$ cat src/rtl/uart_pkg.sv
`default_nettype none
// ============================================================================
// Module   : uart_pkg
// Brief    : Shared framing constants and FSM state encodings for the UART.
// Revision : 1.0 - initial release
// ============================================================================
package uart_pkg;

    localparam int OVERSAMPLE = 16;
    localparam int MID_SAMPLE = 8;
    localparam int DATA_BITS  = 8;

    typedef enum logic [2:0] {
        RX_IDLE      = 3'd0,
        RX_START     = 3'd1,
        RX_DATA      = 3'd2,
        RX_STOP      = 3'd3,
        RX_WAIT_IDLE = 3'd4
    } rx_state_t;

    typedef enum logic [1:0] {
        TX_IDLE  = 2'd0,
        TX_START = 2'd1,
        TX_DATA  = 2'd2,
        TX_STOP  = 2'd3
    } tx_state_t;

endpackage
`default_nettype wire

$ cat src/rtl/uart_tick_gen.sv
`default_nettype none
// ============================================================================
// Module   : uart_tick_gen
// Brief    : Free-running divider emitting one oversample tick every DIV clocks.
// Revision : 1.0 - initial release
// ============================================================================
module uart_tick_gen #(
    parameter int DIV = 1
) (
    input  logic clk,
    input  logic rst,
    output logic tick
);

    localparam int            CW     = (DIV > 1) ? $clog2(DIV) : 1;
    localparam logic [CW-1:0] c_last = CW'(DIV - 1);

    logic [CW-1:0] cnt_q;

    always_ff @(posedge clk or negedge rst) begin
        if (!rst) begin
            cnt_q <= '0;
        end else if (cnt_q == c_last) begin
            cnt_q <= '0;
        end else begin
            cnt_q <= cnt_q + 1'b1;
        end
    end

    assign tick = (cnt_q == c_last);

endmodule
`default_nettype wire

$ cat src/rtl/uart_transceiver.sv
`default_nettype none
// ============================================================================
// Module   : uart_transceiver
// Brief    : Full-duplex 8N1 UART byte transceiver, 16x oversampled receiver.
// Revision : 1.0 - initial release
// ============================================================================
module uart_transceiver
    import uart_pkg::*;
#(
    parameter int baud_rate    = 9600,
    parameter int sys_clk_freq = 12000000
) (
    input  logic       clk,
    input  logic       rst,
    input  logic       rx,
    output logic       tx,
    input  logic       transmit,
    input  logic [7:0] tx_byte,
    output logic       received,
    output logic [7:0] rx_byte,
    output logic       is_receiving,
    output logic       is_transmitting,
    output logic       recv_error
);

    localparam int DIV_RAW = sys_clk_freq / (baud_rate * OVERSAMPLE);
    localparam int DIV     = (DIV_RAW < 1) ? 1 : DIV_RAW;

    localparam logic [3:0] c_phase_last = 4'(OVERSAMPLE - 1);
    localparam logic [3:0] c_phase_mid  = 4'(MID_SAMPLE - 1);
    localparam logic [2:0] c_bit_last   = 3'(DATA_BITS - 1);

    logic       tick;
    logic       rx_meta_q, rx_sync_q;

    rx_state_t  rx_state_q;
    logic [3:0] rx_phase_q;
    logic [2:0] rx_bit_q;
    logic [7:0] rx_shift_q, rx_byte_q;
    logic       received_q, recv_error_q, is_receiving_q;

    tx_state_t  tx_state_q;
    logic [3:0] tx_phase_q;
    logic [2:0] tx_bit_q;
    logic [7:0] tx_shift_q;
    logic       tx_q, is_transmitting_q;

    uart_tick_gen #(.DIV(DIV)) u_tick_gen (
        .clk  (clk),
        .rst  (rst),
        .tick (tick)
    );

    always_ff @(posedge clk or negedge rst) begin
        if (!rst) begin
            rx_meta_q <= 1'b1;
            rx_sync_q <= 1'b1;
        end else begin
            rx_meta_q <= rx;
            rx_sync_q <= rx_meta_q;
        end
    end

    // Receiver: phase counts ticks within the current bit; data bits are sampled mid-bit.
    always_ff @(posedge clk or negedge rst) begin
        if (!rst) begin
            rx_state_q     <= RX_IDLE;
            rx_phase_q     <= '0;
            rx_bit_q       <= '0;
            rx_shift_q     <= '0;
            rx_byte_q      <= '0;
            received_q     <= 1'b0;
            recv_error_q   <= 1'b0;
            is_receiving_q <= 1'b0;
        end else begin
            received_q   <= 1'b0;
            recv_error_q <= 1'b0;
            case (rx_state_q)
                RX_IDLE: begin
                    if (!rx_sync_q) begin
                        rx_state_q     <= RX_START;
                        rx_phase_q     <= '0;
                        is_receiving_q <= 1'b1;
                    end
                end
                RX_START: begin
                    if (tick) begin
                        if (rx_phase_q == c_phase_mid) begin
                            rx_phase_q <= '0;
                            rx_bit_q   <= '0;
                            if (rx_sync_q) begin
                                rx_state_q     <= RX_IDLE;
                                is_receiving_q <= 1'b0;
                            end else begin
                                rx_state_q <= RX_DATA;
                            end
                        end else begin
                            rx_phase_q <= rx_phase_q + 4'd1;
                        end
                    end
                end
                RX_DATA: begin
                    if (tick) begin
                        if (rx_phase_q == c_phase_last) begin
                            rx_phase_q <= '0;
                            rx_shift_q <= {rx_sync_q, rx_shift_q[7:1]};
                            if (rx_bit_q == c_bit_last) begin
                                rx_state_q <= RX_STOP;
                            end else begin
                                rx_bit_q <= rx_bit_q + 3'd1;
                            end
                        end else begin
                            rx_phase_q <= rx_phase_q + 4'd1;
                        end
                    end
                end
                RX_STOP: begin
                    if (tick) begin
                        if (rx_phase_q == c_phase_last) begin
                            rx_phase_q <= '0;
                            if (rx_sync_q) begin
                                rx_byte_q      <= rx_shift_q;
                                received_q     <= 1'b1;
                                is_receiving_q <= 1'b0;
                                rx_state_q     <= RX_IDLE;
                            end else begin
                                recv_error_q <= 1'b1;
                                rx_state_q   <= RX_WAIT_IDLE;
                            end
                        end else begin
                            rx_phase_q <= rx_phase_q + 4'd1;
                        end
                    end
                end
                RX_WAIT_IDLE: begin
                    if (rx_sync_q) begin
                        rx_state_q     <= RX_IDLE;
                        is_receiving_q <= 1'b0;
                    end
                end
                default: begin
                    rx_state_q     <= RX_IDLE;
                    is_receiving_q <= 1'b0;
                end
            endcase
        end
    end

    // Transmitter: tx is registered so reset forces the line high without a glitch path.
    always_ff @(posedge clk or negedge rst) begin
        if (!rst) begin
            tx_state_q        <= TX_IDLE;
            tx_phase_q        <= '0;
            tx_bit_q          <= '0;
            tx_shift_q        <= '0;
            tx_q              <= 1'b1;
            is_transmitting_q <= 1'b0;
        end else begin
            case (tx_state_q)
                TX_IDLE: begin
                    if (transmit) begin
                        tx_shift_q        <= tx_byte;
                        tx_phase_q        <= '0;
                        tx_q              <= 1'b0;
                        is_transmitting_q <= 1'b1;
                        tx_state_q        <= TX_START;
                    end
                end
                TX_START: begin
                    if (tick) begin
                        if (tx_phase_q == c_phase_last) begin
                            tx_phase_q <= '0;
                            tx_bit_q   <= '0;
                            tx_q       <= tx_shift_q[0];
                            tx_shift_q <= {1'b0, tx_shift_q[7:1]};
                            tx_state_q <= TX_DATA;
                        end else begin
                            tx_phase_q <= tx_phase_q + 4'd1;
                        end
                    end
                end
                TX_DATA: begin
                    if (tick) begin
                        if (tx_phase_q == c_phase_last) begin
                            tx_phase_q <= '0;
                            if (tx_bit_q == c_bit_last) begin
                                tx_q       <= 1'b1;
                                tx_state_q <= TX_STOP;
                            end else begin
                                tx_bit_q   <= tx_bit_q + 3'd1;
                                tx_q       <= tx_shift_q[0];
                                tx_shift_q <= {1'b0, tx_shift_q[7:1]};
                            end
                        end else begin
                            tx_phase_q <= tx_phase_q + 4'd1;
                        end
                    end
                end
                TX_STOP: begin
                    if (tick) begin
                        if (tx_phase_q == c_phase_last) begin
                            tx_phase_q        <= '0;
                            is_transmitting_q <= 1'b0;
                            tx_state_q        <= TX_IDLE;
                        end else begin
                            tx_phase_q <= tx_phase_q + 4'd1;
                        end
                    end
                end
                default: begin
                    tx_q              <= 1'b1;
                    is_transmitting_q <= 1'b0;
                    tx_state_q        <= TX_IDLE;
                end
            endcase
        end
    end

    assign tx              = tx_q;
    assign received        = received_q;
    assign rx_byte         = rx_byte_q;
    assign is_receiving    = is_receiving_q;
    assign is_transmitting = is_transmitting_q;
    assign recv_error      = recv_error_q;

endmodule
`default_nettype wire

$ cat config.mk
export PLATFORM = asap7
export DESIGN_NAME = uart_transceiver
export DESIGN_NICKNAME = d
export VERILOG_FILES = /design/src/rtl/uart_pkg.sv /design/src/rtl/uart_tick_gen.sv /design/src/rtl/uart_transceiver.sv
export SDC_FILE = /design/constraint.sdc
export NUM_CORES = 1
export LEC_CHECK = 0
export ABC_AREA = 1
export BUFFER_PORTS_ARGS = -buffer_cell BUFx2_ASAP7_75t_R
export CAP_MARGIN = 10
export CORE_MARGIN = 1.5
export CORE_UTILIZATION = 53
export CORNER = WC
export CTS_BUF_LIST = BUFx8_ASAP7_75t_R
export CTS_CLUSTER_SIZE = 40
export DETAILED_ROUTE_END_ITERATION = 10
export PLACE_DENSITY = 0.78
export SLEW_MARGIN = 20
export SYNTH_ARGS = -nofsm -noshare
export SYNTH_HDL_FRONTEND = slang
export SYNTH_HIERARCHICAL = 1
export SYNTH_MINIMUM_KEEP_SIZE = 0
export SYNTH_SLANG_ARGS = --single-unit
$ cat constraint.sdc
# times in ps, capacitances in fF
create_clock -name clk -period 510 [get_ports clk]
set_input_delay 25.5 -clock clk [delete_from_list [all_inputs] [get_ports clk]]
set_output_delay 25.5 -clock clk [all_outputs]
set_load 0.5 [all_outputs]
# Word-level counts from Yosys, hierarchy flattened
# Cells that the tools add are included.
# word_totals
register_bits,57
in_bits,12
output_inout_bits,13
word_cells,155
# classes
add_sub_neg,5
n_eq_ne,34
n_mux,77
bitwise_logic,1
n_reduce_logical,21
# ops
cell,n
$mux 3,20
$mux 8,6
$ne 2x2->1 const B,19
$mux 4,8
$pmux 8 s3,1
$reduce_and 6->1,4
$mux 1,23
$mux 2,9
$pmux 3 s5,1
$pmux 3 s2,2
$pmux 4 s3,1
$reduce_and 4->1,3
$eq 3x3->1 const B,3
$reduce_and 9->1,1
$add 4x1->4 const B,2
$eq 4x4->1 const B,2
$pmux 2 s4,1
$pmux 4 s2,1
$reduce_and 8->1,1
$add 7x1->7 const B,1
$eq 7x7->1 const B,1
$mux 7,1
$reduce_and 7->1,1
$add 3x1->3 const B,2
18 further kinds,24

# Depth between registers and ports, before layout
# Gate-level depths: netlist (run 1).
# depth
word_depth,5
depth_mapped,9
depth_no_buf,9

# Hierarchy
# Netlist (run 1), hierarchy kept.
# modules_own_cells
module,instances,cells_each,area_each_um2,seq_area_each_um2
uart_transceiver,1,295,42.311,18.954
uart_tick_gen,1,32,5.599,2.654

# Worst setup path after synthesis (run 1)
# OpenSTA, ideal clock, no wires.
# synth_timing
path_kind,flip-flop to flip-flop
start,register u_tick_gen.cnt_q[2]
end,register tx_q (netlist: tx)
t_arrival_ps,428.2
required_ps,475.4
slack_ps,47.1
stages_incl_launch_ff,9
path_buffers,0
cell_sequence,DFFASRHQNx1 > NOR2x2 > NAND3x2 > NOR2x2 > AND2x4 > NAND2x2 > NAND2x2 > NAND3x2 > OA21x2
# synth_via
elab_chain_cells,3
word_cells_on_any_way,4
cone_classes,3 x eq/ne; 1 x reduce/logical
# synth_rtl
element,line_no,text
from (decl),uart_tick_gen.sv:18,logic [CW-1:0] cnt_q;
from (signal assigned),uart_tick_gen.sv:26,cnt_q <= cnt_q + 1'b1;
$eq 7x7->1 *,uart_tick_gen.sv:30,assign tick = (cnt_q == c_last);
named net tick,uart_transceiver.sv:33,logic tick;
$ne 2x2->1 (no source line),--,
$reduce_and 6->1 (no source line) *,--,
to (signal assigned),uart_transceiver.sv:174,tx_q <= tx_shift_q[0];
to (signal assigned),uart_transceiver.sv:191,tx_q <= tx_shift_q[0];
to (decl),uart_transceiver.sv:46,"logic tx_q, is_transmitting_q;"
# The timed path passes the listed nets; every way through them passes the cells marked *.
# A chain may end at the register's enable or synchronous reset.

# Final worst setup path (run 1)
# Ends and elaborated chain as after synthesis.

==> results of run 1 <==
## final timing paths
check	to	slack, ps	cells past startpoint
max in group asynchronous	rx_shift_q[4]	357	3
min reg2reg	rx_sync_q	67	1
max reg2reg	tx	17	8
max	tx	17	8
min	tx_shift_q[2]	3	4
min in group asynchronous	rx_state_q[1]	10	2
## Yosys cell counts
library cell / instances
INVx2: 4
NOR3x1: 1
AND2x4: 2
AO32x1: 1
INVx1: 51
NAND3x1: 4
AOI21x1: 11
OR3x1: 7
NOR2x2: 2
AOI22x1: 1
NOR3x2: 1
DFFASRHQNx1: 57
BUFx4f: 1
AND3x2: 1
OR4x1: 2
NAND3x2: 3
AND2x2: 4
NAND2x2: 13
AO31x2: 1
TIEHIx1: 2
BUFx12f: 1
AND3x1: 4
AO22x1: 1
BUFx6f: 2
OR2x2: 2
XNOR2x2: 2
XNOR2x1: 1
OA21x2: 5
OR2x6: 1
BUFx2: 2
NOR2x1: 28
AO21x1: 23
INVx3: 4
XOR2x2: 3
OAI21x1: 50
NAND2x1: 29
## area by class of cell
cell class	instances	area share
clock buffers	10	0.03128
clock inverters	6	0.007299
inverters	59	0.04927
multi-input cells	203	0.4048
flip-flops and latches	57	0.3863
well taps	68	0.03545
tie cells	57	0.04458
repair buffers	31	0.04093
## power breakdown
group	internal, mW	total [mW]	switching [mW]
sequential	0.0624	0.0627	0.000194
combinational	0.00231	0.00836	0.00561
clock	0.0551	0.0951	0.0400
## worst max-delay path: cells and delay by family, from the launching register on
family | cells | cell delay (ps)
simple gates | 7 | 292
compound gates | 1 | 51
flops | 1 | 115
## per-stage QoR
| step | util | area, sq um | std cells | hold slack [ps] | worst slack [ps] |
|---|---|---|---|---|---|
| final | 0.6447 | 55.93 | 491 | 3.035 | 17.40 |
| after global routing | 0.6447 | 55.93 | 491 | 1.433 | 0.9023 |
| after CTS | 0.6447 | 55.93 | 491 | 2.734 | 16.67 |
| after detailed placement | 0.6165 | 53.48 | 471 | 32.49 | 19.54 |
| after global placement | 0.6165 | 53.48 | 471 | 32.39 | 29.15 |
| after floorplan | - | 50.32 | 382 | -17.34 | 47.12 |
## state kept, by name, summed over array words and instances, names as in the netlist
signal	cells
rx_phase_q	4
rx_sync_q	1
rx_meta_q	1
tx_phase_q	4
rx_shift_q	8
rx_byte	8
tx_shift_q	8
received	1
tx	1
rx_state_q	3
rx_bit_q	3
is_transmitting	1
tx_bit_q	3
tx_state_q	2
recv_error	1
is_receiving	1
u_tick_gen/cnt_q	7
## routing by layer
| layer | GRT usage | vias to the layer above | share of wire |
|---|---|---|---|
| M6 | 0 | 0 | 0 |
| M2 | 0.1378 | 1608 | 0.39 |
| M3 | 0.1177 | 94 | 0.50 |
| M4 | 0.02048 | 22 | 0.068 |
| M1 | - | 1159 | - |
| M7 | 0 | - | 0 |
| M5 | 0.02107 | 0 | 0.033 |
## logic make-up (layout without fill, tap and decap cells)
group,count (synthesis),in the layout,synth area share
AOI/OAI and AO/OA,93,93,0.2142
other,2,57,0.001826
buffers and inverters,65,106,0.07456
and+or+nand+nor,104,104,0.2380
DFF,57,57,0.4510
xor gates and xnor gates,6,6,0.02039
## what timing repair did
item | in CTS | in global routing
setup buffers | 0 | 0
hold endpoints to repair | 42 | 0
hold buffers | 4 | 0
==> reports/results.ini, run 1 <==
[timing]
rsz0062_at_grt=false
period_share=0.9659
slew_violations=0
fmax_ghz=2.030
setup_violations=0
fin_skew_ps=4.459
fin_setup_tns_ps=0
period_needed_ps=492.6
tightestPinTransition_ps=203.7
slew_headroom=0.3636
hold_viol_final=0

[drt]
routedWlPerCell_um=1.415
m2Wirelength_um=274
drtIter0Drc=95
drt_wl_total_um=695
via_per_inst=5.872
dr_wl_m4_um=47
drtPass1Iterations=3
wl_m3_um=350
antenna_left=0
num_vias=2883
drcViolationCount=0

[hold_path]
hold_start=tx_byte[2]
min_path_type=in -> reg

[cells_and_area]
nets=430
drive_above_1_share=0.2222
n_antenna_cell=0
syn2layout_area_growth_pct=16.74
nFillCells=446
regArea_sq_um=21.61
multiInputGateArea_sq_um=22.64
mostFrequentLayoutCells=57 x DFFASRHQNx1, 57 x TIEHIx1, 52 x INVx1, 50 x OAI21x1

[critical_path]
rr_startpoint=u_tick_gen/cnt_q[2]
path_cells=NOR2x2 > NAND3x2 > NOR2x2 > AND2x4 > NAND2x2 > NAND2x2 > NAND3x2 > OA21x2
critPathMaxStageDelay_ps=115
end_kind=flop
required_ps=553
startpoint_type=flop
setup.worst_path.start=u_tick_gen/cnt_q[2]
path_max_fanout=10
arrival_ps=536
critPathSlowestCell=DFFASRHQNx1
path_class=reg -> reg

[placed_design]
dpl.hpwl_um=528.2
routabilityCongestion=0.5363
io_buffers=24

[pwr]
ir_drop_uv=1420
power_density_mw_per_mm2=2970
p_leak_nw=602.0
total_power_mw=0.1661

[clocking]
clockBufferDepth=2
root_buffer=BUFx8
cts_tree=built
numCtsBuffers=9
post_cts_resize_count=0
clock-sinks=57
clkLatencyLatePin_ps=74
cts.reportedPaths.clkPinSlew_ps=20
ctsHtreeMaxLevel=3

[grt]
grt_max_degree=45
grt_usage=0.06054
grt_pass1_wl_um=1219
grt.overflow.total=0
grt_pass1_vias=2797

[synth]
synth.distinct_cells=36
synthTopCellsByArea=DFFASRHQNx1 45%, OAI21x1 12%, NAND2x1 5.3%, NOR2x1 5.1%, INVx1 4.7%
synth-seq-cells=57
syn-instance-count=327
yosys_warnings=33
synth_top_cell_by_area=DFFASRHQNx1
synthesis.area_sq_um=47.91
synth_seq_area_share=0.4510
synth_top_area_frac=0.4510
syn_area_per_cell_sq_um=0.1465

[run]
maxCapViolCount=0

[status]
status=finished, final reports clean

[floorplanning]
core_area_sq_um=86.75
die_area_sq_um=156.4
initial_core_util=0.5523
die_w_um=12.51
rows=34
ios=25
dieHeight_um=12.51

Note: power is estimated with default switching activity, not from simulation.
==> run 2, diff against run 1 <==
ABC_AREA = not set   (was 1)
TNS_END_PERCENT = 1   (was not set)
==> run 2 against run 1 <==
  * Worst setup slack lost 2.8 ps
  * Clock power grew 5%
  * Global-route usage shrank 0.095 points
  * First-iteration DRC count shrank 14%
  * Sequential cell count is the same
  * Hold slack gained 3.1 ps
  * Core utilization grew 0.99 points
  * Clock skew shrank 1.1 ps
  * Synthesized cell count shrank 10%
  * Cell area shrank 5.4%
  * Die area shrank 6.5%
  * Critical endpoint unchanged
  * Highest routed layer unchanged
==> reports/results.ini, run 2 <==
[timing]
period_share=0.9714
rsz0062_at_grt=false
hold_viol_final=0
fin_setup_tns_ps=0
period_needed_ps=495.4
fin_skew_ps=3.323
slew_headroom=0.3698
slew_violations=0
worst_slack_ps=14.59
fmax_ghz=2.019
setup_violations=0
hold_ws_ps=6.162
tightestPinTransition_ps=201.7

[cells_and_area]
nFillCells=427
final_cell_area_sq_um=52.91
mostFrequentLayoutCells=57 x DFFASRHQNx1, 57 x TIEHIx1, 44 x BUFx2, 32 x INVx1, 27 x AND3x1
n_antenna_cell=0
regArea_sq_um=21.61
fin_util=0.6546
fin_cells=464
multiInputGateArea_sq_um=19.68
syn2layout_area_growth_pct=20.64
drive_above_1_share=0.3090
nets=405

[synth]
synth_top_cell_by_area=DFFASRHQNx1
synthTopCellsByArea=DFFASRHQNx1 49%, AND3x1 5.4%, OA21x2 5.4%, NAND2x1 5.2%, AOI21x1 5.1%
synth-seq-cells=57
syn-instance-count=293
synth_seq_area_share=0.4927
synth.distinct_cells=39
synthFlopType=DFFASRHQNx1
synth_top_area_frac=0.4927
syn_area_per_cell_sq_um=0.1497
async_flop_share=1.000
yosysMostFrequentCell=DFFASRHQNx1
yosys_warnings=33
yosys-top-cells-count=57 x DFFASRHQNx1, 31 x INVx1, 27 x AND3x1, 26 x NAND2x1, 23 x OA21x2
synthesis.area_sq_um=43.86

[grt]
grt_pass1_vias=2720
grt_pass1_wl_um=1181
grt_max_degree=45
grt_usage=0.05959
grt.overflow.total=0

[critical_path]
startpoint_type=flop
path_class=reg -> reg
end_kind=flop
required_ps=573
path_max_fanout=10
arrival_ps=558

[clocking]
clock-sinks=57
cts_tree=built
clockBufferDepth=2
cts_setup_buffers=0
root_buffer=BUFx8
ctsHtreeMaxLevel=3
cts.reportedPaths.clkPinSlew_ps=19
clkLatencyLatePin_ps=73
numCtsBuffers=9

[placed_design]
place_inst=444
io_buffers=24
routabilityCongestion=0.5330
placed_cell_area_sq_um=50.30
dpl.hpwl_um=501.9
dpl_worst_slack_ps=20.24

[drt]
antenna_left=0
drcViolationCount=0
drtPass1Iterations=2
drtIter0Drc=82
drt_wl_total_um=680
routedWlPerCell_um=1.466
num_vias=2960
via_per_inst=6.379

[pwr]
combPwrFrac=0.042
power_density_mw_per_mm2=3315
intPower_mw=0.1324
pwr-share-clk=0.573
switchingPower_mw=0.04243
ir_drop_uv=1701
switching_share=0.2419
p_seq_frac=0.385
p_leak_nw=608.3
total_power_mw=0.1754

[floorplanning]
ios=25
rows=33
initial_core_util=0.5426
die_area_sq_um=146.3
die_w_um=12.10
dieHeight_um=12.10
core_area_sq_um=80.83

[run]
maxCapViolCount=0

[status]
status=finished, final reports clean

[hold_path]
min_path_type=in -> reg

-- run 2: cell types whose count changed after synthesis, sizes merged, moves of 8 or more --
cell and delta:
OAI21 -39, INV -26, NOR2 -26, AND3 +23, OA21 +18, NAND2 -15, AO21 -10, AOI21 +8
-- run 2: power by group through the flow --
stage	Clock [mW]	Sequential, mW	Combinational, mW
CTS	0.102	0.0675	0.00737
global route	0.106	0.0674	0.00808
global placement	0	0.0689	0.00692
finish	0.100	0.0675	0.00745
detailed placement	0	0.0689	0.00696
floorplan	0	0.0689	0.00358
-- run 2: timing repair --
item / 4_1_cts / 5_1_grt
hold buffers: 4 / 0
hold endpoints to repair: 42 / 0
resized for setup: 0 / 0
-- run 2: area by class of cell --
class / count / area share
Inverter: 33 / 0.02838
Tie cell: 57 / 0.04712
Multi-Input combinational cell: 189 / 0.3720
Timing Repair Buffer: 46 / 0.06393
Sequential cell: 57 / 0.4084
Clock buffer: 12 / 0.03968
Tap cell: 66 / 0.03637
Clock inverter: 4 / 0.004133
-- run 2: critical path, cell delays in order (launching register included) --
cell	delay [ps]
DFFASRHQNx1	95
OR3x1	49
OR4x1	65
INVx2	31
INVx3	28
NOR2x2	41
AOI21x1	57
NAND2x2	31
BUFx2	59
AOI21x1	25
-- run 2: final timing paths --
check / startpoint / endpoint / slack (ps) / cells after the start
setup / recovery: u_tick_gen/cnt_q[3] / tx / 15 / 9
hold / removal: rx / rx_meta_q / 6 / 3
hold reg to reg: rx_meta_q / rx_sync_q / 68 / 1
setup reg to reg: u_tick_gen/cnt_q[3] / tx / 15 / 9
min in group asynchronous: rst / rx_byte[4] / 9 / 2
max in group asynchronous: rst / rx_state_q[2] / 358 / 3
-- run 2: metal layers --
metal / routed length, um / part of all wire / GRT usage / vias to the layer above
M4: 49 / 0.072 / 0.01452 / 22
M2: 275 / 0.40 / 0.1382 / 1661
M6: 0 / 0 / 0 / 0
M5: 21 / 0.031 / 0.02519 / 0
M1: - / - / - / 1145
M7: 0 / 0 / 0 / -
M3: 333 / 0.49 / 0.1147 / 132
-- run 2: logic make-up after synthesis --
| group | synth area share |
|---|---|
| compound gates | 0.1888 |
| xor+xnor | 0.02560 |
| simple gates | 0.2340 |
| flops | 0.4927 |
| buf+inv | 0.05685 |
| other cells | 0.001995 |
==> run 3, diff against run 2 <==
GPL_TIMING_DRIVEN = 0   (was not set)
PLACE_DENSITY = 0.73   (was 0.78)
==> run 3 against run 2 <==
  * Critical path depth down 1
  * Hold slack worse by 2.2 ps
  * Sequential cell count unchanged
  * Global-route usage up 0.36 points
  * Maximum frequency down 2.6%
  * Power up 0.38%
==> reports/results.ini, run 3 (synthesis results as in run 2) <==
[placed_design]
io_buffers=24
routabilityCongestion=0.5190
dpl_worst_slack_ps=-59.75
dpl.hpwl_um=521.7

[hold_path]
min_path_type=in -> reg
hold_start=rx

[cells_and_area]
drive_above_1_share=0.3209
nets=409
mostFrequentLayoutCells=57 x DFFASRHQNx1, 57 x TIEHIx1, 40 x BUFx2, 30 x INVx1, 27 x AND3x1
n_antenna_cell=0
syn2layout_area_growth_pct=22.47

[run]
maxCapViolCount=0

[critical_path]
rr_startpoint=u_tick_gen/cnt_q[2]
startpoint_type=flop
path_buf_inv=2
crit_family=simple AND/OR/NAND/NOR gates
critPathMaxStageDelay_ps=94
end_kind=flop
critPathSlowestCell=DFFASRHQNx1
path_max_fanout=5
setup.worst_path.start=u_tick_gen/cnt_q[2]
arrival_ps=553
required_ps=554
path_cells=OR3x1 > OR4x1 > INVx2 > BUFx2 > AND5x1 > AO22x2 > AND4x1 > AO21x1
path_class=reg -> reg

[pwr]
total_power_mw=0.1761
switchingPower_mw=0.04602
switching_share=0.2613
combPwrFrac=0.049
power_density_mw_per_mm2=3278
p_seq_frac=0.383
pwr-share-clk=0.568
ir_drop_uv=1469
p_leak_nw=633.4
intPower_mw=0.1294

[clocking]
clkLatencyLatePin_ps=74
clockBufferDepth=2
root_buffer=BUFx8
numCtsBuffers=9
ctsHtreeMaxLevel=3
clock-sinks=57
cts_tree=built
cts.reportedPaths.clkPinSlew_ps=21

[drt]
drcViolationCount=0
drt_wl_total_um=712
antenna_left=0
num_vias=2944
via_per_inst=6.291
drtIter0Drc=118
routedWlPerCell_um=1.521
drtPass1Iterations=4

[timing]
setup_violations=0
tightestPinTransition_ps=146.2
hold_viol_final=0
fmax_ghz=1.966
worst_slack_ps=1.276
period_needed_ps=508.7
slew_headroom=0.5432
fin_skew_ps=3.955
slew_violations=0
period_share=0.9975
rsz0062_at_grt=true

[floorplanning]
die_w_um=12.10
ios=25
core_area_sq_um=80.83
rows=33
die_area_sq_um=146.3
dieHeight_um=12.10
initial_core_util=0.5426

[grt]
grt.overflow.total=0
grt_max_degree=22
grt_pass1_vias=2835
grt_pass1_wl_um=1244
grt_usage=0.06323

[status]
status=finished, final reports clean

[run 3: final timing paths]
| kind | depth (start not counted) | slack (ps) | end |
|---|---|---|---|
| setup / recovery | 8 | 1 | rx_bit_q[1] |
| hold / removal | 3 | 4 | rx_meta_q |
| setup reg to reg | 8 | 1 | rx_bit_q[1] |
| hold reg to reg | 1 | 70 | rx_sync_q |
| max in group asynchronous | 4 | 430 | tx_phase_q[2] |
| min in group asynchronous | 4 | 15 | rx_byte[2] |
[run 3: per-stage QoR]
step | setup TNS [ps] | instance area, sq um | instances | hold WS, ps | utilization
floorplan | -68.64 | 46.31 | 348 | -17.34 | -
global placement | -864.0 | 49.98 | 438 | 32.38 | 0.6183
detailed placement | -895.4 | 50.49 | 440 | 32.44 | 0.6246
CTS | 0 | 53.71 | 468 | 2.577 | 0.6645
global route | -115.4 | 53.71 | 468 | 1.180 | 0.6645
finish | 0 | 53.71 | 468 | 3.956 | 0.6645
[run 3: routing by layer]
layer / track usage / up-vias / wire [um]
M6: 0 / 0 / 0
M4: 0.02177 / 20 / 44
M1: - / 1153 / -
M2: 0.1425 / 1658 / 285
M7: 0 / - / 0
M5: 0.02049 / 0 / 19
M3: 0.1250 / 113 / 363
[run 3: area by class of cell]
cell class / count / area (sq um)
Fill cell: 474 / 27.12
Buffer: 11 / 0.9331
Clock inverter: 5 / 0.3499
Timing Repair Buffer: 39 / 3.295
Inverter: 33 / 1.502
Tie cell: 57 / 2.493
Multi-Input combinational cell: 189 / 19.68
Tap cell: 66 / 1.925
Clock buffer: 11 / 1.925
Sequential cell: 57 / 21.61
[run 3: tightest hold or removal path, cell delays in order]
cell and delay [ps]:
BUFx2 23, BUFx2 26, BUFx2 26
[run 3: power by group through the flow]
stage / registers, mW / logic, mW / clock network, mW
floorplan: 0.0689 / 0.00358 / 0
global placement: 0.0690 / 0.00695 / 0
detailed placement: 0.0689 / 0.00797 / 0
CTS: 0.0674 / 0.00860 / 0.101
global route: 0.0674 / 0.00935 / 0.105
finish: 0.0674 / 0.00865 / 0.100
[run 3: timing repair]
action | 4_1_cts | 5_1_grt
pin swaps | 1 | 0
setup buffers | 7 | 0
gates resized for setup | 0 | 0
gates cloned | 0 | 0
hold buffers | 6 | 0
setup endpoints to repair | 30 | 16
hold endpoints to repair | 21 | 0
